File: config.mk
export PLATFORM = asap7
export DESIGN_NAME = serial_subtractor_flat
export DESIGN_NICKNAME = d
export VERILOG_FILES = /design/src/rtl/serial_subtractor_if.sv /design/src/rtl/serial_subtractor.sv /design/src/flat_wrapper.sv
export SDC_FILE = /design/constraint.sdc
export NUM_CORES = 1
export LEC_CHECK = 0
export BUFFER_PORTS_ARGS = -buffer_cell BUFx3_ASAP7_75t_R
export CAP_MARGIN = 10
export CORE_ASPECT_RATIO = 1.1
export CORE_MARGIN = 1
export CORE_UTILIZATION = 52
export CORNER = TC
export CTS_CLUSTER_SIZE = 24
export DETAILED_ROUTE_END_ITERATION = 10
export PLACE_DENSITY = 0.77
export SLEW_MARGIN = 20
export SYNTH_ARGS = -nofsm -noshare
export SYNTH_HDL_FRONTEND = slang
export SYNTH_SLANG_ARGS = --single-unit
File: constraint.sdc
# times in ps, capacitances in fF
create_clock -name clk -period 260 [get_ports clk]
set_clock_uncertainty 10 [all_clocks]
set_input_delay 52 -clock clk [delete_from_list [all_inputs] [get_ports clk]]
set_output_delay 52 -clock clk [all_outputs]
set_load 1 [all_outputs]
File: src/rtl/serial_subtractor_if.sv
// Start/busy/done handshake bundle for the bit-serial subtractor.
// The overflow signal exists only when SERIAL_SUB_OVF_EN is defined.
interface serial_subtractor_if #(
  parameter int WIDTH = 8
);
  logic             start;
  logic [WIDTH-1:0] a;
  logic [WIDTH-1:0] b;
  logic             busy;
  logic             done;
  logic [WIDTH-1:0] diff;
  logic             borrow_out;
`ifdef SERIAL_SUB_OVF_EN
  logic             overflow;

  modport master (output start, a, b, input busy, done, diff, borrow_out, overflow);
  modport slave  (input start, a, b, output busy, done, diff, borrow_out, overflow);
`else
  modport master (output start, a, b, input busy, done, diff, borrow_out);
  modport slave  (input start, a, b, output busy, done, diff, borrow_out);
`endif
endinterface

File: src/rtl/serial_subtractor.sv
// Bit-serial WIDTH-bit subtractor, LSB first, one full-subtractor cell + registered borrow.
// Optional signed-overflow output enabled by defining SERIAL_SUB_OVF_EN.
module serial_subtractor #(
  parameter int WIDTH = 8
) (
  input  logic               clk,
  input  logic               rst_n,
  serial_subtractor_if.slave bus
);
  localparam int CW = (WIDTH > 2) ? $clog2(WIDTH) : 1;

  localparam logic [1:0] ST_IDLE = 2'd0;
  localparam logic [1:0] ST_RUN  = 2'd1;
  localparam logic [1:0] ST_DONE = 2'd2;

  logic [1:0]       r_state;
  logic [WIDTH-1:0] r_sa;
  logic [WIDTH-1:0] r_sb;
  logic [WIDTH-2:0] r_res;
  logic             r_bor;
  logic [CW-1:0]    r_cnt;
  logic [WIDTH-1:0] r_diff;
  logic             r_borrow_out;

  logic             w_d;
  logic             w_bor_nxt;
  logic             w_last;
  logic [WIDTH-1:0] w_res_nxt;

  assign w_d       = r_sa[0] ^ r_sb[0] ^ r_bor;
  assign w_bor_nxt = (~r_sa[0] & r_sb[0]) | (~(r_sa[0] ^ r_sb[0]) & r_bor);
  assign w_last    = (r_cnt == CW'(WIDTH - 1));
  // Each new difference bit enters at the MSB, so after WIDTH shifts bit 0 sits at the LSB.
  assign w_res_nxt = {w_d, r_res};

`ifdef SERIAL_SUB_OVF_EN
  logic r_a_msb;
  logic r_b_msb;
  logic r_overflow;
  logic w_ovf_nxt;

  // w_d on the last RUN edge is the result MSB.
  assign w_ovf_nxt = (r_a_msb != r_b_msb) & (w_d != r_a_msb);

  always_ff @(posedge clk or negedge rst_n) begin
    if (!rst_n) begin
      r_a_msb    <= 1'b0;
      r_b_msb    <= 1'b0;
      r_overflow <= 1'b0;
    end else begin
      if (r_state == ST_IDLE && bus.start) begin
        r_a_msb <= bus.a[WIDTH-1];
        r_b_msb <= bus.b[WIDTH-1];
      end
      if (r_state == ST_RUN && w_last) r_overflow <= w_ovf_nxt;
    end
  end

  assign bus.overflow = r_overflow;
`endif

  always_ff @(posedge clk or negedge rst_n) begin
    if (!rst_n) begin
      r_state      <= ST_IDLE;
      r_sa         <= '0;
      r_sb         <= '0;
      r_res        <= '0;
      r_bor        <= 1'b0;
      r_cnt        <= '0;
      r_diff       <= '0;
      r_borrow_out <= 1'b0;
    end else begin
      case (r_state)
        ST_IDLE: begin
          if (bus.start) begin
            r_sa    <= bus.a;
            r_sb    <= bus.b;
            r_bor   <= 1'b0;
            r_cnt   <= '0;
            r_state <= ST_RUN;
          end
        end
        ST_RUN: begin
          r_sa  <= r_sa >> 1;
          r_sb  <= r_sb >> 1;
          r_res <= w_res_nxt[WIDTH-1:1];
          r_bor <= w_bor_nxt;
          r_cnt <= r_cnt + CW'(1);
          if (w_last) begin
            r_diff       <= w_res_nxt;
            r_borrow_out <= w_bor_nxt;
            r_state      <= ST_DONE;
          end
        end
        ST_DONE: r_state <= ST_IDLE;
        default: r_state <= ST_IDLE;
      endcase
    end
  end

  assign bus.busy       = (r_state == ST_RUN);
  assign bus.done       = (r_state == ST_DONE);
  assign bus.diff       = r_diff;
  assign bus.borrow_out = r_borrow_out;
endmodule
File: src/flat_wrapper.sv
// flat-port wrapper written by rule: the top's interface ports become plain ports
module serial_subtractor_flat 
#(
  parameter int WIDTH = 8
)
  (clk, rst_n, bus_start, bus_a, bus_b, bus_busy, bus_done, bus_diff, bus_borrow_out);
  serial_subtractor_if #(.WIDTH(WIDTH)) bus_i ();
  input  logic clk;
  input  logic rst_n;
  input wire logic [$bits(bus_i.start)-1:0] bus_start;
  input wire logic [$bits(bus_i.a)-1:0] bus_a;
  input wire logic [$bits(bus_i.b)-1:0] bus_b;
  output wire logic [$bits(bus_i.busy)-1:0] bus_busy;
  output wire logic [$bits(bus_i.done)-1:0] bus_done;
  output wire logic [$bits(bus_i.diff)-1:0] bus_diff;
  output wire logic [$bits(bus_i.borrow_out)-1:0] bus_borrow_out;
  assign bus_i.start = bus_start;
  assign bus_i.a = bus_a;
  assign bus_i.b = bus_b;
  assign bus_busy = bus_i.busy;
  assign bus_done = bus_i.done;
  assign bus_diff = bus_i.diff;
  assign bus_borrow_out = bus_i.borrow_out;
  serial_subtractor #(.WIDTH(WIDTH)) u_core (.clk(clk), .rst_n(rst_n), .bus(bus_i));
endmodule
==> results of run 1 <==
## power groups by stage
stage | clock network, mW | logic [mW] | registers (mW)
after detailed placement | 0 | 0.454 | 0.362
final | 0.0936 | 0.491 | 0.356
after global routing | 0.100 | 0.514 | 0.360
after global placement | 0 | 0.448 | 0.362
after floorplan | 0 | 0.393 | 0.356
after CTS | 0.0942 | 0.479 | 0.355
## cell usage after synthesis
library cell / n
OAI21x1: 4
BUFx2: 5
INVx2: 1
INVx8: 1
TIEHIx1: 1
NOR2x1: 1
OR2x6: 1
FAx1: 1
AND2x2: 3
INVx6: 2
NAND2x1: 9
INVx1: 28
AND3x1: 7
OR4x1: 2
AO22x1: 2
BUFx12f: 3
AOI21x1: 20
AO21x2: 1
BUFx4f: 1
OA211x2: 14
OA21x2: 11
DFFASRHQNx1: 38
AO21x1: 3
NAND2x2: 1
OR3x1: 14
OAI22x1: 1
## final cells by class
class / instances / area (um2) / area share
clock inverters: 2 / 0.146 / 0.00420
well taps: 54 / 1.57 / 0.0453
inverters: 32 / 1.68 / 0.0483
tie cells: 38 / 1.66 / 0.0479
multi-input cells: 96 / 10.2 / 0.293
repair buffers: 49 / 4.53 / 0.131
flip-flops and latches: 38 / 14.4 / 0.415
clock buffers: 6 / 0.539 / 0.0155
## worst paths after layout
path,start,to,slack (ps)
worst max-delay path,u_core.r_state[0],bus_done,-3
worst min-delay path,rst_n,u_core.bus.diff[2],11
worst max register to register,u_core.r_state[0],u_core.r_sa[6],2
worst min register to register,u_core.r_sb[3],u_core.r_sb[3],46
max in group asynchronous,rst_n,u_core.r_sa[2],195
min in group clk,bus_b[7],u_core.r_sb[7],18
## worst max-delay path: cells and delay by family (launching register included)
kind	cells	cell delay, ps
flops	1	70
buf+inv	3	60
simple gates	1	17
## layer usage
layer	wire length, um	up-vias
M7	0	-
M6	0	0
M5	21	0
M4	49	27
M3	233	119
M2	174	1044
M1	-	712
## registers in the layout, summed over array words and instances, names as in the netlist
register,flops
u_core.r_res,7
u_core.bus.borrow_out,1
u_core.r_bor,1
u_core.r_sb,8
u_core.r_state,2
u_core.bus.diff,8
u_core.r_sa,8
u_core.r_cnt,3
## through the flow
step                      power [mW]   util  hold slack (ps)
after global placement         0.810  0.652             47.9
final                          0.940  0.695             11.4
after floorplan                0.749      -             20.8
after CTS                      0.929  0.686            0.662
after detailed placement       0.816  0.652             48.2
after global routing           0.975  0.695             11.0
## repair_timing
item	in CTS	in global routing
setup buffers	7	3
endpoints found under the setup margin	2	15
endpoints found under the hold margin	23	1
cloned	0	1
pin swaps	1	2
resized for setup	6	0
hold buffers	2	1
## cell families after synthesis
family                     count (synthesis)
DFF                                       38
and+or+nand+nor                           38
other                                      1
buffers and inverters                     41
adders and majority gates                  1
AOI/OAI and AO/OA                         56
==> impl_results.md, run 1 <==
- Status: complete, but fails checks
- Failing checks: setup timing
- Share of Yosys cell area claimed by the top area cell type: 0.526
- Setup CP Type: reg2out
- Total CTS buffers: 5
- Initial core utilization: 0.548
- Commonest cells after routing, fill and taps aside: BUFx3 (41), DFFASRHQNx1 (38), TIEHIx1 (38)
- Largest area contributor in the netlist: DFFASRHQNx1
- Crit. End Element: output port
- Tot GR Track Use: 0.0728
- FILL cells: 272
- H-tree depth: 2
- Final ANT Viol Nets: 0
- Largest net degree at the start of global routing: 39
- Total global routing overflow: 0
- Worst-Skew Late Latency: 54 ps
- Fmax: 3.80 GHz
- Place WS: 14.4 ps
- Maximum vdd drop: 5.24 mV
- Final setup viols: 1
- XOR/XNOR Fraction of Synth Area: 0
- Finished Layout Cells: 315
- Worst-margin pin slew: 115 ps
- Design area: 34.7 um2
- Routed wire length: 478 um
- Rel. slew slack: 0.639
- Area delta synth->final: 26.7%
- Vias per Instance: 6.04
- Complex-gate fraction of the synthesized area: 0.231
- Register area share after synthesis: 0.526
- Cell-internal power: 0.592 mW
- DR iter-0 viols: 66
- Crit share post-route: 1.01
- RSZ-0062 raised after global routing: true
- Critical Path, Cell by Cell: BUFx6f, BUFx6f, AND2x4, BUFx6f
- Max FO, Critical Path: 2
- Net Sw Frac: 0.371
- Worst EP arrival: 201 ps
- M2 GRT Util: 0.160
- M3 Usage GRT: 0.136
- Port Buffers: 29
- Lkg Pwr: 23.9 nW
- Die Wd: 8.92 um
- Vias post-DR: 1902
- Die ar.: 85.8 um2
- Max-cap violation count: 0
- Synth Instances: 175
- Main combinational cell family by area after synthesis: compound AO/OA/AOI/OAI gates
- Yosys reg bits: 38
- Wire per inst: 1.52 um
- Mapped Avg Cell Area: 0.157 um2
- Worst reg2reg path depth: 6
- PD cells: 27100 nW/um2
- Commonest non-fill, non-tap cell in the layout: BUFx3
- CTS sink cnt: 38
- Chip height: 9.61 um
- Hold Crit Class: in2async
- Placed cell areas: 32.6 um2
- Critical Path Max Stage Delay: 70 ps
- Dpl hpwl: 318 um
- Final Net Count: 280
- Slew Limit Fails: 0
- Simple-gate share of the synthesized area: 0.128
- Antenna fix cells: 0
- Number of warnings issued by yosys: 1
- Synthesized-area fraction occupied by adder cells: 0.00745
- GR Util M4: 0.0308
- CTS tree: built
- GR peak layer: M2
- Worst Path Required: 198 ps
- Critical Path Source Type: register
- Clock transition at path regs: 36 ps
- Slowest stage cell, crit path: DFFASRHQNx1
- Mapped Area: 27.4 um2
- IO Count: 30
- First-pass GRT wire length: 783 um
- TritonRoute pass-1 iters: 3
- Routability Congestion: 0.529
- Top area cells in the synthesized netlist: DFFASRHQNx1 (53%), AOI21x1 (8.5%), OA211x2 (6.0%)
- Most frequent CP cell: BUFx6f
- Final worst slack: -3.23 ps
- Min Tclk post-route: 263 ps
- Combinational share of power: 0.522
- Placed Cells: 293
- Clk buf depth: 2
- Ratio of cells with drive above 1 in the final layout: 0.356
- Final Hold Viols: 0
- Rows: 27
- Clock share of power: 0.100
- Synth cell types: 26
- Number of global-route vias before repair: 1796
- Core ar.: 50.0 um2
- Switch Pwr: 0.348 mW
- DRC: 0
- Clock root cell: BUFx2
- Sequential group share of total power: 0.378
- Setup TNS: -3.23 ps
No activity file was read; power rests on OpenSTA's default activity.
==> inputs of run 2 (changes only) <==
--- a/config.mk
+++ b/config.mk
@@ -13,7 +13,7 @@
 export CORNER = TC
 export CTS_CLUSTER_SIZE = 24
 export DETAILED_ROUTE_END_ITERATION = 10
-export PLACE_DENSITY = 0.77
+export PLACE_DENSITY = 0.84
 export SLEW_MARGIN = 20
 export SYNTH_ARGS = -nofsm -noshare
 export SYNTH_HDL_FRONTEND = slang
==> run 2 against run 1 <==
Against the previous run:
- the flow still finishes with violations (setup timing)
- critical path depth is 1 lower
- maximum frequency fell by 1.4%
- sequential share of layout area rose by 0.89 points
- critical endpoint unchanged
==> impl_results.md, run 2 (same netlist as run 1, synthesis figures left out) <==
- Status: complete, but fails checks
- Failing checks: setup timing
- RSZ-0062 raised after global routing: true
- Commonest non-fill, non-tap cell in the layout: BUFx3
- Design area: 34.0 um2 (-2.1%)
- Storage element area: 14.4 um2 (unchanged)
- DRC: 0 (unchanged)
- Wire per inst: 1.57 um (+3.7%)
- Die Wd: 8.92 um (unchanged)
- Clock root cell: BUFx2
- Dpl hpwl: 332 um (+4.3%)
- Routability Congestion: 0.494 (-6.6%)
- Min Tclk post-route: 267 ps (+3.86 ps)
- Area of the multi-input gates: 10.1 um2 (-0.57%)
- H-tree depth: 2 (unchanged)
- Critical Path Source Type: register
- Maximum vdd drop: 5.32 mV (+1.6%)
- Area delta synth->final: 24.0%
- IO Count: 30 (unchanged)
- Hold WS: 14.8 ps (+3.45 ps)
- Final worst slack: -7.09 ps (-3.86 ps)
- Crit share post-route: 1.03 (+0.0148)
- Final setup viols: 2 (+1)
- Antenna fix cells: 0 (unchanged)
- Rel. slew slack: 0.638 (-0.00108)
- Core ar.: 50.0 um2 (unchanged)
- Total CTS buffers: 5 (unchanged)
- Hold Crit Class: in2async
- Initial core utilization: 0.548 (unchanged)
- Final ANT Viol Nets: 0 (unchanged)
- CTS sink cnt: 38 (unchanged)
- First-pass GRT wire length: 780 um (-0.38%)
- Largest net degree at the start of global routing: 39 (unchanged)
- PD cells: 26900 nW/um2 (-0.68%)
- FILL cells: 279 (+2.6%)
- Placed Cells: 293 (unchanged)
- Worst EP arrival: 205 ps (+4 ps)
- Routed wire length: 488 um (+2.1%)
- Commonest cells after routing, fill and taps aside: BUFx3 (39), DFFASRHQNx1 (38), TIEHIx1 (38)
- Number of global-route vias before repair: 1784 (-0.67%)
- Worst-Skew Late Latency: 53 ps (-2 ps)
- Overall power: 0.914 mW (-2.8%)
- DR iter-0 viols: 89 (+35%)
- Fmax: 3.74 GHz (-1.4%)
- Vias post-DR: 1920 (+0.95%)
- Port Buffers: 29 (unchanged)
- Vias per Instance: 6.19 (+2.6%)
- Rows: 27 (unchanged)
- Tot GR Track Use: 0.0744 (+0.00150)
- Slew Limit Fails: 0 (unchanged)
- Setup CP Type: reg2out
- Clock transition at path regs: 33 ps (-4 ps)
- Wl on M2: 166 um (-4.6%)
- Ratio of cells with drive above 1 in the final layout: 0.344 (-0.0126)
- TritonRoute pass-1 iters: 4 (+1)
- Die ar.: 85.8 um2 (unchanged)
- Worst Path Required: 198 ps (about the same)
- M3 Wirelength: 258 um (+11%)
- Max-cap violation count: 0 (unchanged)
- Worst-margin pin slew: 116 ps (+0.346 ps)
- Final Hold Viols: 0 (unchanged)
- Finished Layout Cells: 310 (-1.6%)
- Crit. End Element: output port
- Final Net Count: 276 (-1.4%)
- Chip height: 9.61 um (unchanged)
- Routed wl M4: 39 um (-20%)
- CTS tree: built
- Total global routing overflow: 0 (unchanged)
- Placed cell areas: 32.5 um2 (-0.36%)
- Lkg Pwr: 22.5 nW (-5.9%)
- Clk buf depth: 2 (unchanged)
- Max FO, Critical Path: 16 (+14)
- Setup TNS: -13.4 ps (-10.1 ps)
- Worst reg2reg path depth: 7 (+1)
## run 2: cell type report
cell class                 instances  share of cell area
multi-input combinational         96               0.298
tap                               54              0.0463
timing repair buffer              45               0.119
sequential                        38               0.424
clock buffer                       7              0.0150
tie                               38              0.0489
inverter                          32              0.0493
## run 2: critical path, stage by stage (launching register included)
cell         delay, ps
DFFASRHQNx1         72
BUFx4f              35
AND2x2              25
BUFx3               17
## run 2: report_power, final
group / switching, mW / leakage [nW] / internal [mW]
sequential: 0.0619 / 6.76 / 0.296
combinational: 0.228 / 15.3 / 0.249
clock: 0.0528 / 0.477 / 0.0272
## run 2: final timing paths
check	from	slack [ps]	to
min	rst_n	15	u_core.bus.diff[3]
min in group clk	bus_a[7]	18	u_core.r_sa[7]
max	u_core.r_state[0]	-7	bus_done
min reg2reg	u_core.r_sb[3]	46	u_core.r_sb[3]
max reg2reg	u_core.r_state[0]	9	u_core.r_sb[2]
max in group asynchronous	rst_n	192	u_core.r_sb[2]
## run 2: through the flow
stage          worst slack [ps]   util
6_report                  -7.09  0.680
5_1_grt                   -15.2  0.680
4_1_cts                   -6.89  0.671
3_5_place_dp               15.3  0.650
3_3_place_gp               19.1  0.650
2_1_floorplan              10.2      -
## run 2: per-layer routing
layer,part of all wire,track usage
M2,0.34,0.151
M3,0.53,0.152
M4,0.080,0.0279
M5,0.047,0.0328
M6,0,0
M7,0,0
## run 2: repair_timing
item / in CTS / in global routing
cloned: 0 / 1
pin swaps: 1 / 2
endpoints found under the setup margin: 2 / 16
gates resized for setup: 3 / 1
setup buffers: 5 / 1
endpoints found under the hold margin: 0 / 7
hold buffers: 0 / 3
==> inputs of run 3 (changes only) <==
--- a/config.mk
+++ b/config.mk
@@ -14,6 +14,7 @@
 export CTS_CLUSTER_SIZE = 24
 export DETAILED_ROUTE_END_ITERATION = 10
 export PLACE_DENSITY = 0.84
+export SETUP_SLACK_MARGIN = 20.0
 export SLEW_MARGIN = 20
 export SYNTH_ARGS = -nofsm -noshare
 export SYNTH_HDL_FRONTEND = slang
==> run 3 against run 2 <==
Against the previous run:
- the flow still finishes with violations (setup timing)
- total power rose by 1.9%
- utilization increased by 1.3 points
- combinational power grew 4%
- worst setup slack better by 0.059 ps
- critical path depth grew 1
- die area stayed put
- critical endpoint unchanged
- sequential share of layout area is 0.78 points lower
- highest routed layer unchanged
- cell count rose by 1.6%
- clock-buffer cell count is the same
==> impl_results.md, run 3 (same netlist as run 1, synthesis figures left out) <==
- Largest net degree at the start of global routing: 39 (unchanged)
- Final Hold Viols: 0 (unchanged)
- Area of the multi-input gates: 10.1 um2 (-0.43%)
- Clock transition at path regs: 33 ps (about the same)
- Dpl hpwl: 330 um (-0.45%)
- Slowest stage cell, crit path: DFFASRHQNx1
- Maximum vdd drop: 5.62 mV (+5.6%)
- Worst EP arrival: 205 ps (about the same)
- Final Net Count: 281 (+1.8%)
- Failing checks: setup timing
- M3 Wirelength: 259 um (+0.39%)
- M3 Usage GRT: 0.146 (-0.00682)
- CTS sink cnt: 38 (unchanged)
- M2 GRT Util: 0.164 (+0.0130)
- TritonRoute pass-1 iters: 3 (-1)
- Core ar.: 50.0 um2 (unchanged)
- GR peak layer: M2
- Commonest cells after routing, fill and taps aside: BUFx3 (44), DFFASRHQNx1 (38), TIEHIx1 (38)
- Clock root cell: BUFx2
- Hold WS: 2.69 ps (-12.1 ps)
- Max FO, Critical Path: 6 (-10)
- Die Wd: 8.92 um (unchanged)
- Clk buf depth: 2 (unchanged)
- Worst-margin pin slew: 116 ps (+0.547 ps)
- DRC: 0 (unchanged)
- H-tree depth: 2 (unchanged)
- Commonest non-fill, non-tap cell in the layout: BUFx3
- IO Count: 30 (unchanged)
- Fmax: 3.74 GHz (about the same)
- Most frequent CP cell: BUFx6f
- Crit share post-route: 1.03 (about the same)
- Rel. slew slack: 0.637 (-0.00171)
- RSZ-0062 raised after global routing: true
- Slew Limit Fails: 0 (unchanged)
- Initial core utilization: 0.548 (unchanged)
- Critical Path, Cell by Cell: BUFx6f, BUFx6f, AND2x4, BUFx6f
- CTS tree: built
- Routed wire length: 481 um (-1.4%)
- Ratio of cells with drive above 1 in the final layout: 0.356 (+0.0126)
- Tot GR Track Use: 0.0742 (-0.000180)
- Number of global-route vias before repair: 1782 (-0.11%)
- Vias post-DR: 1888 (-1.7%)
- Worst path top cell family by delay: flip-flops
- Vias per Instance: 5.99 (-3.2%)
- Final worst slack: -7.03 ps (+0.0593 ps)
- Storage element area: 14.4 um2 (unchanged)
- Setup CP Type: reg2out
- Worst path buffer plus inverter count: 3 (+1)
- Area delta synth->final: 26.4%
- FILL cells: 256 (-8.2%)
- Wire per inst: 1.53 um (-3.0%)
- Antenna fix cells: 0 (unchanged)
- Total CTS buffers: 5 (unchanged)
- Worst-Skew Late Latency: 52 ps (about the same)
- Final ANT Viol Nets: 0 (unchanged)
- Chip height: 9.61 um (unchanged)
- DR iter-0 viols: 59 (-34%)
- Die ar.: 85.8 um2 (unchanged)
- Worst Path Required: 198 ps (about the same)
- Wl on M2: 162 um (-2.4%)
- Crit. End Element: output port
- Min Tclk post-route: 267 ps (-0.0593 ps)
- GR Util M4: 0.0274 (-0.000489)
- Port Buffers: 29 (unchanged)
- Final core occ: 0.693 (+0.0128)
- Setup TNS: -9.47 ps (+3.90 ps)
- Critical Path Max Stage Delay: 70 ps (-3 ps)
- Lkg Pwr: 23.9 nW (+6.1%)
- Routed wl M4: 43 um (+10%)
- Max-cap violation count: 0 (unchanged)
- Hold Crit Class: in2reg
- Routability Congestion: 0.518 (+4.9%)
- PD cells: 26900 nW/um2 (about the same)
- Status: complete, but fails checks
- First-pass GRT wire length: 793 um (+1.7%)
- Final setup viols: 2 (unchanged)
- Critical Path Source Type: register
- Total global routing overflow: 0 (unchanged)
- Rows: 27 (unchanged)
run 3: power by group:
group,internal (mW),switching (mW),leakage [nW]
registers,0.296,0.0604,6.76
clock network,0.0272,0.0520,0.477
logic,0.265,0.231,16.6
total,0.588,0.344,23.9
run 3: what timing repair did:
action	4_1_cts	5_1_grt
cloned	0	0
hold buffers	0	2
pin swaps	1	3
setup buffers	7	6
setup endpoints to repair	17	25
hold endpoints to repair	0	2
resized for setup	7	1
run 3: path summary, 6_finish.rpt:
path / slack, ps / start / cells after the start / end
max: -7 / u_core.r_state[0] / 4 / bus_done
min: 3 / bus_b[7] / 2 / u_core.r_sb[7]
max reg2reg: 14 / u_core.r_state[1] / 7 / u_core.bus.diff[1]
min reg2reg: 46 / u_core.r_sb[6] / 1 / u_core.r_sb[6]
max in group asynchronous: 191 / rst_n / 2 / u_core.r_bor
min in group asynchronous: 13 / rst_n / 2 / u_core.bus.diff[3]
run 3: worst reg2reg max path, stage delays in order (launching register included):
cell and delay, ps:
DFFASRHQNx1 67, BUFx3 27, INVx3 12, BUFx3 31, OR2x6 31, INVx6 13
NAND2x1 17, OA21x2 24
run 3: cell type report:
type / count / area share
sequential: 38 / 0.416
tap: 54 / 0.0455
clock buffer: 7 / 0.0147
tie: 38 / 0.0480
inverter: 32 / 0.0484
timing repair buffer: 51 / 0.136
multi-input combinational: 95 / 0.291
run 3: routing by layer:
metal	vias up	part of all wire
M2	1042	0.34
M5	0	0.033
M6	0	0
M3	111	0.54
M7	-	0
M4	23	0.089
M1	712	-
run 3: through the flow:
step	power (mW)	std cells	area, um2	setup slack (ps)
finish	0.931	315	34.6	-7.03
global route	0.967	315	34.6	-13.5
CTS	0.913	307	33.9	-7.17
detailed placement	0.815	293	32.5	13.4
global placement	0.805	293	32.5	17.9
floorplan	0.749	212	29.0	14.0
